==> src/rtl/rr_arbiter4.sv <==
// rr_arbiter4: four-way round-robin arbiter with hold limit, index and one-hot grant outputs
// Ports: clk_i clock; rst_ni async active-low reset; req_i[3:0] level requests;
//   done_i holder finished; gnt_o[3:0] one-hot grant; gnt_idx_o[1:0] holder index
//   (held while idle); gnt_valid_o grant active; timeout_o one-cycle forced-release pulse.
module rr_arbiter4 #(
  parameter int MAX_HOLD = 8
) (
  input  logic       clk_i,
  input  logic       rst_ni,
  input  logic [3:0] req_i,
  input  logic       done_i,
  output logic [3:0] gnt_o,
  output logic [1:0] gnt_idx_o,
  output logic       gnt_valid_o,
  output logic       timeout_o
);
  localparam logic [7:0] LIMIT = 8'(MAX_HOLD - 1);
  localparam logic [0:0] IDLE  = 1'b0;
  localparam logic [0:0] GRANT = 1'b1;
  logic [0:0] state_q, state_d;
  logic [1:0] ptr_q, ptr_d, idx_q, idx_d, start, win;
  logic [7:0] cnt_q, cnt_d;
  logic [3:0] gnt_q, gnt_d;
  logic       valid_q, valid_d, to_q, to_d, found, at_limit, rel;
  // On release the scan starts just past the holder, so the holder is checked last
  // and a sole remaining requester is re-granted without a bubble.
  always_comb begin
    start = state_q == GRANT ? idx_q + 2'd1 : ptr_q;
    found = 1'b0;
    win   = start;
    for (int i = 3; i >= 0; i--) begin
      if (req_i[start + 2'(i)]) begin
        found = 1'b1;
        win   = start + 2'(i);
      end
    end
  end
  assign at_limit = cnt_q == LIMIT;
  assign rel      = state_q == GRANT && (done_i || !req_i[idx_q] || at_limit);
  always_comb begin
    state_d = state_q;
    ptr_d   = rel ? idx_q + 2'd1 : ptr_q;
    cnt_d   = cnt_q + 8'd1;
    idx_d   = idx_q;
    gnt_d   = gnt_q;
    valid_d = valid_q;
    to_d    = rel && at_limit && !done_i && req_i[idx_q];
    if (state_q == IDLE || rel) begin
      state_d = found ? GRANT : IDLE;
      idx_d   = found ? win : idx_q;
      gnt_d   = found ? 4'b0001 << win : 4'b0000;
      valid_d = found;
      cnt_d   = 8'd0;
    end
  end
  always_ff @(posedge clk_i or negedge rst_ni) begin
    if (!rst_ni) begin
      state_q <= IDLE;
      ptr_q   <= 2'd0;
      cnt_q   <= 8'd0;
      idx_q   <= 2'd0;
      gnt_q   <= 4'b0000;
      valid_q <= 1'b0;
      to_q    <= 1'b0;
    end else begin
      state_q <= state_d;
      ptr_q   <= ptr_d;
      cnt_q   <= cnt_d;
      idx_q   <= idx_d;
      gnt_q   <= gnt_d;
      valid_q <= valid_d;
      to_q    <= to_d;
    end
  end
  assign gnt_o       = gnt_q;
  assign gnt_idx_o   = idx_q;
  assign gnt_valid_o = valid_q;
  assign timeout_o   = to_q;
endmodule

==> config.mk <==
export PLATFORM = ihp-sg13g2
export DESIGN_NAME = rr_arbiter4
export DESIGN_NICKNAME = d
export VERILOG_FILES = /design/src/rtl/rr_arbiter4.sv
export SDC_FILE = /design/constraint.sdc
export NUM_CORES = 1
export LEC_CHECK = 0
export ABC_AREA = 1
export BUFFER_PORTS_ARGS = -buffer_cell sg13g2_buf_2
export CAP_MARGIN = 20
export CORE_UTILIZATION = 45
export DETAILED_ROUTE_END_ITERATION = 10
export PLACE_DENSITY = 0.65
export SYNTH_ARGS = -nofsm -noshare
export SYNTH_HDL_FRONTEND = slang
export SYNTH_SLANG_ARGS = --single-unit
export TNS_END_PERCENT = 20
==> constraint.sdc <==
create_clock -name clk_i -period 1.15 [get_ports clk_i]
set_input_delay 0.115 -clock clk_i [delete_from_list [all_inputs] [get_ports clk_i]]
set_output_delay 0.115 -clock clk_i [all_outputs]
set_load 0.05 [all_outputs]
==> impl_metrics.csv, run 1 <==
group,metric,value,unit
clock_tree,cts_inserted_buffers,5,
clock_tree,worst_skew_pair.late_latency,0.19,ns
global_routing,global_route.usage.total,0.0578,
layout,combined_area_of_the_multi_input_logic_cells,985,um2
setup_path,regToRegSetupSlack,-0.12,ns
sta,hold_violations,0,
floorplan,fp.dieH,99.5,um
layout,seqCellArea,889,um2
sta,period_minus_slack,1.27,ns
layout,final_layout_size_suffix_gt1_frac,0.327,
layout,final_net_count,211,
setup_path,ff2ff_path_depth,13,
global_routing,grt_first_pass_wirelength,6240,um
sta,post-route-worst-setup-slack,-0.118,ns
power,p_comb_frac,0.579,
setup_path,worstReg2RegStart,"gnt_valid_o",
global_routing,via_count_of_the_first_global_routing_pass,1132,
synthesis,syn_area_per_cell,13.1,um2
clock_tree,cts_htree_levels,2,
floorplan,die_width,99.5,um
sta,tightestPinTransition,0.165,ns
power,power_per_cell_area,1320,nW/um2
clock_tree,clock_tree.buffer_depth,2,
synthesis,post-synth-top-count-cell,"nand2_1",
synthesis,netlist.top_cell.by_area,"dfrbpq_1",
min_path,hold_path_depth,3,
setup_path,timing.critical_path.arrival,1.33,ns
clock_tree,cts-root-buf,"buf_2",
flow_run,drv.max_cap_violation_count,0,
setup_path,critPathRequiredTime,1.22,ns
power,irDropWorstVdd,0.0221,V
global_routing,grt.overflow.total,0,
synthesis,synth_area,1870,um2
routing,postRouteAntennaNets,0,
setup_path,critical_path_class,"reg2reg",
synthesis,synthesized_instance_count,143,
routing,wl_metal3,1680,um
placed_design,port-buffer-count,14,
placed_design,routabilityCongestion,0.461,
floorplan,num_tap_cells,0,
power,total_power,3360,uW
sta,hold_slack,0.109,ns
min_path,min_delay_worst_endpoint,"timeout_o",
routing,via_per_inst,5.35,
layout,final.fill_count,222,
setup_path,endpoint_of_the_lowest_slack_register_to_register_path,"gnt_o[0]",
synthesis,post_synth_cell_types,19,
power,static-leakage-power,0.0926,uW
global_routing,grt_max_degree,9,
placed_design,dp_slack,-0.152,ns
routing,metal4RoutedLength,111,um
sta,highest_attainable_clock_frequency,0.789,GHz
routing,wl,3820,um
synthesis,synth_top_flop_cell,"dfrbpq_1",
clock_tree,cts.clk_slew.worst_paths,0.06,ns
outcome,outcome,"finished, violations left",
sta,slew_limit_headroom,0.934,
routing,post_route_drc,0,
synthesis,post_synth_main_area_contributors,"dfrbpq_1 (47%), nand2_1 (20%), nand3_1 (5.8%)",
synthesis,synth_top_area_frac,0.471,
floorplan,initial_core_utilization,0.485,
floorplan,boundaryPins,15,
floorplan,placeableCoreArea,3860,um2
sta,final.setup_skew,0.0109,ns
sta,fanout_violations,0,
synthesis,ys_seq_elements,18,
sta,rsz_0062_raised_after_global_routing,"true",
clock_tree,cts.sinks,18,
sta,setup_viol_count_final,12,
setup_path,cp-start-kind,"flip-flop",
outcome,violations,"setup timing",
floorplan,rows,16,
sta,fin_crit_sh,1.10,
global_routing,antenna_found_initial,0,
layout,area_delta_synth_final,35.4,%
power,switching_share_of_power,0.404,
routing,routed_length_on_metal2,2030,um
clock_tree,cts_hold_buffers,0,
synthesis,synthesized_net_count,150,
routing,drt_first_pass_iters,6,
sta,final-max-slew-violation-count,0,
synthesis,synthTopCellsByCount,"nand2_1 (51), dfrbpq_1 (18), nor2_1 (13)",
synthesis,synth.yosys.seq_area_share,0.471,
min_path,hp-class,"in2reg",
routing,routed_length_per_instance,18.6,um
layout,n_antenna_cell,0,
placed_design,hpwlAfterDp,2850,um
synthesis,yosysWarnings,1,
power,net-switching-power,1360,uW
setup_path,critical_path_peak_fanout,8,
routing,initialDrtViolationCount,45,
min_path,worstHoldStart,"done_i",
power,seq_power_share,0.350,
clock_tree,tritoncts_clock_tree,"built",
setup_path,worstSetupEndpointType,"flip-flop",
floorplan,fp.dieArea,9900,um2
power,internal_power,2000,uW
power,share_clk_of_total_power,0.071,
routing,dr_total_vias,1096,
power groups by stage:
| stage | Sequential [uW] | Combinational (uW) | Clock [uW] |
|---|---|---|---|
| global placement | 1180 | 1540 | 0 |
| floorplan | 1320 | 853 | 0 |
| global route | 1190 | 2160 | 269 |
| detailed placement | 1180 | 1600 | 0 |
| finish | 1170 | 1940 | 237 |
| CTS | 1170 | 1870 | 245 |
per-layer routing:
metal	global-route usage	up-vias	part of all wire
Metal1	-	587	-
Metal2	0.147	492	0.53
Metal3	0.0904	17	0.44
Metal4	0	0	0.029
Metal5	0	-	0
what timing repair did:
item / 4_1_cts / 5_1_grt
pin swaps: 11 / 7
setup buffers: 3 / 2
resized for setup: 28 / 7
setup endpoints to repair: 14 / 16
stage by stage:
| stage | area, um2 | std cells | util | setup TNS (ns) |
|---|---|---|---|---|
| after floorplan | 1880 | 143 | - | -0.499 |
| after global placement | 2270 | 192 | 0.589 | -0.962 |
| after detailed placement | 2270 | 192 | 0.589 | -1.34 |
| after CTS | 2490 | 203 | 0.646 | -0.535 |
| after global routing | 2530 | 205 | 0.656 | -2.33 |
| final | 2530 | 205 | 0.656 | -0.617 |
worst max-delay path: stages (launching register included):
cell and delay, ns:
dfrbpq_2 0.21, nor2_1 0.04, inv_1 0.04, nand2_2 0.07, buf_8 0.10, o21ai_1 0.15, nand2_1 0.11, nand3_1 0.06
nand2_2 0.07, nand2_2 0.05, nand2_2 0.05, nand2_2 0.04, nand3_1 0.10, nand2_1 0.05
cells by family (layout without fill, tap and decap cells):
logic type | count (synthesis) | count (layout) | synth area share
AO/OA/AOI/OAI | 12 | 12 | 0.0581
XOR/XNOR | 1 | 1 | 0.00775
flip-flops | 18 | 18 | 0.471
AND/OR/NAND/NOR | 94 | 94 | 0.402
buffers and inverters | 18 | 80 | 0.0610
how the worst max path moves through the flow:
stage,cells after the start,to,start,slack (ns)
global route,14,gnt_o[0],gnt_idx_o[1],-0.27
global placement,12,gnt_o[1],gnt_idx_o[0],-0.10
detailed placement,13,gnt_o[1],gnt_valid_o,-0.15
finish,13,gnt_o[0],gnt_valid_o,-0.12
floorplan,9,gnt_o[2],gnt_idx_o[0],-0.10
CTS,13,gnt_o[0],gnt_valid_o,-0.11
state kept, by name, summed over array words and instances (netlist names):
register and flops:
gnt_idx_o 2, ptr_q 2, timeout_o 1, gnt_valid_o 1, gnt_o 4, cnt_q 8
final cells by class:
cell class | count | area share
flip-flops and latches | 18 | 0.351
multi-input cells | 107 | 0.389
inverters | 17 | 0.0451
repair buffers | 55 | 0.190
clock inverters | 2 | 0.00429
clock buffers | 6 | 0.0208
layout by cell type, fill, tap and decap left out:
cell type	instances
nand2_1	38
buf_1	34
buf_2	24
nand2_2	15
dfrbpq_1	14
nand3_1	12
inv_1	11
nor2_1	11
inv_2	6
nor3_2	6
a21oi_1	5
o21ai_1	5
nor2_2	4
dfrbpq_2	4
buf_8	3
inv_4	2
a21oi_2	2
nand4_1	2
nor2b_1	2
nor4_1	1
nor3_1	1
xnor2_1	1
nor2b_2	1
and2_1	1
Note: power is estimated with default switching activity, not from simulation.
==> run 2, diff against run 1 <==
--- a/config.mk
+++ b/config.mk
@@ -10,2 +10,3 @@
 export CAP_MARGIN = 20
+export CORE_MARGIN = 24
 export CORE_UTILIZATION = 45
@@ -13,2 +14,3 @@
 export PLACE_DENSITY = 0.65
+export SKIP_LAST_GASP = 1
 export SYNTH_ARGS = -nofsm -noshare
==> constraint.sdc (replaced) <==
create_clock -name clk_i -period 1.15 [get_ports clk_i]
set_input_delay 0.23 -clock clk_i [delete_from_list [all_inputs] [get_ports clk_i]]
set_output_delay 0.23 -clock clk_i [all_outputs]
set_load 0.05 [all_outputs]
==> run 2 against run 1 <==
Net effect:
- the run still ends with setup timing unresolved
- global-route usage is 1.4 points lower
- register-to-register slack better by 0.02 ns
- cell area is 1.0% lower
- combinational power is 3% lower
- clock power is 2% lower
- sequential share of layout area is 0.36 points higher
- fmax is 2.0% higher
- worst setup slack better by 0.024 ns
- critical path depth is 1 higher
- hold slack better by 0.15 ns
==> impl_metrics.csv, run 2 (synthesis gave the netlist of run 1 again) <==
group,metric,value,unit
outcome,outcome,"finished, violations left",
outcome,violations,"setup timing",
sta,hold_violations,0,
floorplan,fp.dieArea,12700,um2
setup_path,worstPathCellList,"inv_4, nand2_2, nand3_1, buf_1, nand3_1, buf_1, nand3_1, nand2_1, nand2_2, nand2_2, nand2_2, nand2_2, nand3_1, nand2_1",
floorplan,rows,16,
power,irDropWorstVdd,0.0245,V
layout,n_antenna_cell,0,
sta,slew_limit_headroom,0.918,
layout,area_delta_synth_final,34.0,%
setup_path,critical_path_most_common_cell,"nand2_2",
layout,final_cell_mix,"buf_1 (38), nand2_1 (36), buf_2 (24)",
layout,mostFrequentLayoutCell,"buf_1",
sta,tightestPinTransition,0.205,ns
clock_tree,cts.sinks,18,
sta,setup_viol_count_final,14,
global_routing,grt.overflow.total,0,
layout,combined_area_of_the_multi_input_logic_cells,958,um2
routing,via_per_inst,5.21,
floorplan,num_tap_cells,0,
routing,topRoutingLayerUsed,"Metal4",
routing,dr_total_vias,1084,
sta,period_minus_slack,1.24,ns
routing,metal4RoutedLength,118,um
floorplan,initial_core_utilization,0.481,
global_routing,antenna_found_initial,0,
sta,fin_crit_sh,1.08,
sta,post-route-worst-setup-slack,-0.0932,ns
global_routing,grt_first_pass_wirelength,6240,um
power,static-leakage-power,0.0996,uW
sta,final-max-slew-violation-count,0,
floorplan,boundaryPins,15,
clock_tree,cts_htree_levels,2,
clock_tree,cts-root-buf,"buf_2",
routing,initialDrtViolationCount,60,
floorplan,fp.dieH,113,um
routing,wl_metal3,1630,um
layout,final_net_count,214,
placed_design,hpwlAfterDp,2880,um
global_routing,via_count_of_the_first_global_routing_pass,1091,
sta,highest_attainable_clock_frequency,0.804,GHz
routing,post_route_drc,0,
global_routing,global_route.usage.total,0.0441,
clock_tree,clock_tree.buffer_depth,2,
setup_path,critPathRequiredTime,1.22,ns
clock_tree,cts_hold_buffers,0,
setup_path,critical_path_class,"reg2reg",
layout,seqCellArea,889,um2
floorplan,die_width,113,um
routing,postRouteAntennaNets,0,
setup_path,cp-start-kind,"flip-flop",
clock_tree,cts.clk_slew.worst_paths,0.06,ns
setup_path,slowest_delay,0.23,ns
routing,routed_length_on_metal2,1940,um
min_path,hp-class,"in2async",
clock_tree,cts_inserted_buffers,5,
layout,finish.utilization,0.645,
clock_tree,tritoncts_clock_tree,"built",
global_routing,grt_max_degree,9,
layout,largest_register,"cnt_q",
routing,routed_length_per_instance,17.7,um
sta,final.setup_skew,0.00332,ns
clock_tree,worst_skew_pair.late_latency,0.18,ns
sta,rsz_0062_raised_after_global_routing,"true",
setup_path,critical_path_peak_fanout,4,
floorplan,placeableCoreArea,3890,um2
setup_path,timing.critical_path.arrival,1.31,ns
sta,fanout_violations,0,
layout,largest_register_ff_count,8,
routing,wl,3680,um
power,power_per_cell_area,1310,nW/um2
setup_path,worstSetupEndpointType,"flip-flop",
layout,layout.cell_area.non_filler,2510,um2
placed_design,port-buffer-count,14,
flow_run,drv.max_cap_violation_count,0,
layout,final.fill_count,212,
placed_design,routabilityCongestion,0.497,
placed_design,placed_cell_area,2290,um2
layout,final_layout_size_suffix_gt1_frac,0.303,
routing,drt_first_pass_iters,4,
setup_path,timing.critical_path.slowest_stage_cell,"dfrbpq_2",
-- run 2: cell count changes in the layout (fill, tap and decap cells not counted) --
cell     previous run  this run
nor3_2              6         1
buf_8               3         2
a21oi_2             2         3
buf_1              34        38
nand2_1            38        36
nor2_2              4         3
nor3_1              1         6
nand2_2            15        17
a21oi_1             5         4
inv_2               6         7
nor2_1             11        12
inv_4               2         1
-- run 2: per-layer routing --
metal / global-route usage / vias up
Metal4: 0.000380 / 0
Metal5: 0 / -
Metal1: - / 596
Metal3: 0.0707 / 29
Metal2: 0.110 / 459
-- run 2: final timing paths --
check / from / endpoint / slack, ns / depth (start not counted)
setup / recovery: gnt_idx_o[0] / gnt_o[1] / -0.09 / 14
hold / removal: rst_ni / cnt_q[5] / 0.26 / 1
setup reg to reg: gnt_idx_o[0] / gnt_o[1] / -0.09 / 14
hold reg to reg: gnt_o[2] / gnt_o[2] / 0.31 / 2
max in group asynchronous: rst_ni / ptr_q[1] / 0.62 / 2
min in group clk_i: done_i / timeout_o / 0.28 / 4
-- run 2: area by class of cell --
type                       count  share of cell area
timing repair buffer          58               0.195
clock inverter                 2             0.00434
multi-input combinational    107               0.382
sequential                    18               0.354
clock buffer                   6              0.0210
inverter                      17              0.0441
-- run 2: worst max-delay path: cells and delay by family (launching register included) --
family / cells / cell delay [ns]
buf+inv: 3 / 0.22
flops: 1 / 0.23
simple gates: 11 / 0.71
-- run 2: timing repair --
item / CTS / global route
setup buffers: 7 / 0
gates resized for setup: 23 / 7
hold endpoints to repair: 0 / 0
setup endpoints to repair: 14 / 17
pin swaps: 7 / 10
-- run 2: through the flow --
stage,hold slack (ns),instances,power [uW],setup TNS [ns],worst slack [ns]
4_1_cts,0.260,208,3240,-0.549,-0.0777
6_report,0.260,208,3290,-0.623,-0.0932
2_1_floorplan,0.259,143,2170,-0.499,-0.101
3_5_place_dp,0.287,194,2760,-1.52,-0.186
5_1_grt,0.247,208,3570,-2.91,-0.231
3_3_place_gp,0.286,194,2720,-1.00,-0.117
-- run 2: report_power, final --
part	switching (uW)	total [uW]	internal (uW)
Clock	130	232	101
Sequential	78.7	1180	1100
Combinational	1110	1880	771
Total	1320	3290	1970
==> run 3, diff against run 2 <==
- PLACE_DENSITY: 0.65 -> 0.63
- REMOVE_ABC_BUFFERS: unset -> 1
- clock period: 1.15 -> 1.6 ns (I/O delays scaled with it)
==> run 3 against run 2 <==
Net effect:
- the flow now finishes without violations
- utilization fell by 10 points
- via count fell by 12%
- sequential power fell by 28%
- global-route usage fell by 0.35 points
- worst setup slack improved by 0.34 ns
- clock power fell by 30%
- critical path depth fell by 1
- final cell count fell by 19%
- power fell by 40%
- cell area fell by 16%
- combinational power fell by 49%
- largest cell class unchanged
- non-clock buffer count fell by 38
==> impl_metrics.csv, run 3 (synthesis gave the netlist of run 1 again) <==
group,metric,value,unit
layout,finish.utilization,0.542,
clock_tree,cts_htree_levels,2,
layout,final_net_count,176,
routing,drt_first_pass_iters,4,
placed_design,hpwlAfterDp,2750,um
sta,highest_attainable_clock_frequency,0.738,GHz
floorplan,boundaryPins,15,
min_path,min_delay_worst_endpoint,"cnt_q[0]",
clock_tree,cts.sinks,18,
setup_path,worstSetupEndpointType,"flip-flop",
min_path,hp-class,"reg2reg",
sta,fin_crit_sh,0.847,
placed_design,routabilityCongestion,0.508,
power,internal_power,1160,uW
placed_design,number_of_placed_instances_taps_included,162,
routing,routed_length_per_instance,19.9,um
routing,dr_total_vias,950,
sta,hold_slack,0.294,ns
global_routing,grt_first_pass_wirelength,5610,um
global_routing,grt.overflow.total,0,
floorplan,rows,16,
layout,mostFrequentLayoutCell,"nand2_1",
floorplan,num_tap_cells,0,
global_routing,via_count_of_the_first_global_routing_pass,968,
setup_path,worstReg2RegStart,"gnt_valid_o",
clock_tree,cts_inserted_buffers,5,
min_path,hold_path_depth,1,
clock_tree,tritoncts_clock_tree,"built",
setup_path,regToRegSetupSlack,0.24,ns
setup_path,cp-start-kind,"flip-flop",
layout,finalNonFillerCells,169,
clock_tree,cts-root-buf,"buf_2",
clock_tree,worst_skew_pair.late_latency,0.19,ns
layout,final_cell_mix,"nand2_1 (49), buf_2 (19), dfrbpq_1 (17)",
layout,largest_register_ff_count,8,
power,seq_power_share,0.430,
routing,metal4RoutedLength,27,um
routing,post_route_drc,0,
routing,wl,3370,um
floorplan,die_width,113,um
power,irDropWorstVdd,0.00949,V
setup_path,ff2ff_path_depth,13,
sta,slew_limit_headroom,0.911,
power,static-leakage-power,0.113,uW
routing,routed_length_on_metal2,1580,um
setup_path,endpoint_of_the_lowest_slack_register_to_register_path,"gnt_idx_o[0]",
layout,largest_register,"cnt_q",
floorplan,initial_core_utilization,0.481,
power,switching_share_of_power,0.411,
routing,initialDrtViolationCount,54,
setup_path,critPathRequiredTime,1.66,ns
floorplan,placeableCoreArea,3890,um2
setup_path,timing.critical_path.arrival,1.42,ns
sta,post-route-worst-setup-slack,0.245,ns
setup_path,critical_path_peak_fanout,7,
floorplan,fp.dieArea,12700,um2
sta,tightestPinTransition,0.224,ns
layout,area_delta_synth_final,12.6,%
layout,n_antenna_cell,0,
routing,wl_metal3,1760,um
sta,rsz_0062_raised_after_global_routing,"true",
clock_tree,cts_hold_buffers,0,
global_routing,global_route.usage.total,0.0406,
routing,via_per_inst,5.62,
outcome,outcome,"completed",
placed_design,dp_slack,0.133,ns
sta,final-max-slew-violation-count,0,
layout,final_layout_size_suffix_gt1_frac,0.201,
placed_design,port-buffer-count,14,
min_path,worstHoldStart,"cnt_q[0]",
sta,setup_viol_count_final,0,
routing,postRouteAntennaNets,0,
power,share_clk_of_total_power,0.083,
power,power_per_cell_area,931,nW/um2
power,net-switching-power,806,uW
floorplan,fp.dieH,113,um
sta,period_minus_slack,1.36,ns
clock_tree,clock_tree.buffer_depth,2,
sta,fanout_violations,0,
global_routing,grt_max_degree,9,
clock_tree,cts.clk_slew.worst_paths,0.06,ns
setup_path,critical_path_class,"reg2reg",
sta,final.setup_skew,0.00652,ns
global_routing,antenna_found_initial,0,
flow_run,drv.max_cap_violation_count,0,
power,p_comb_frac,0.486,
sta,hold_violations,0,
run 3: changes by cell type in the layout (fill, tap and decap cells not counted), sizes merged:
cell  before  now
buf       64   25
run 3: repair_timing:
action	CTS	global route
setup endpoints to repair	0	6
setup buffers	0	0
endpoints found under the hold margin	0	0
gates resized for setup	0	5
run 3: per-layer routing:
layer,up-vias,part of all wire,GRT usage
Metal1,523,-,-
Metal2,421,0.47,0.0869
Metal3,6,0.52,0.0762
Metal4,0,0.0080,0
Metal5,-,0,0
run 3: final cells by class:
cell class                      instances  area (um2)
Clock inverter                          2        10.9
Sequential cell                        18         884
Fill cell                             254        1780
Inverter                               17         107
Timing Repair Buffer                   20         171
Multi-Input combinational cell        107         891
Clock buffer                            5        45.4
run 3: per-stage QoR:
| step | total power [uW] | area, um2 | TNS, ns |
|---|---|---|---|
| CTS | 1960 | 2090 | 0 |
| floorplan | 1540 | 1860 | 0 |
| detailed placement | 1790 | 2030 | 0 |
| global route | 2150 | 2110 | -0.00408 |
| finish | 1960 | 2110 | 0 |
| global placement | 1760 | 2030 | 0 |
run 3: worst max path at each step:
stage	from	to	slack [ns]	depth (start not counted)
after CTS	gnt_valid_o	gnt_o[2]	0.11	12
final	gnt_valid_o	gnt_idx_o[0]	0.24	13
after detailed placement	gnt_idx_o[0]	gnt_o[2]	0.13	11
after global placement	gnt_idx_o[0]	gnt_o[2]	0.15	11
after floorplan	gnt_valid_o	gnt_o[3]	0.08	12
after global routing	gnt_valid_o	gnt_idx_o[0]	-0.004	14
run 3: worst max-delay path, stage by stage (launching register included):
cell	delay, ns
dfrbpq_1	0.24
nor2_1	0.06
inv_1	0.04
nand2_2	0.09
buf_1	0.13
a21oi_1	0.13
nand3_1	0.11
nand2_1	0.05
nand2_1	0.08
nand2_1	0.06
nand2_1	0.05
nand2_1	0.07
nand2_1	0.06
o21ai_1	0.04
run 3: power groups by stage:
stage,clock network (uW),logic [uW],registers [uW]
floorplan,0,603,939
finish,163,955,845
global route,186,1110,859
detailed placement,0,939,853
CTS,171,941,844
global placement,0,914,850
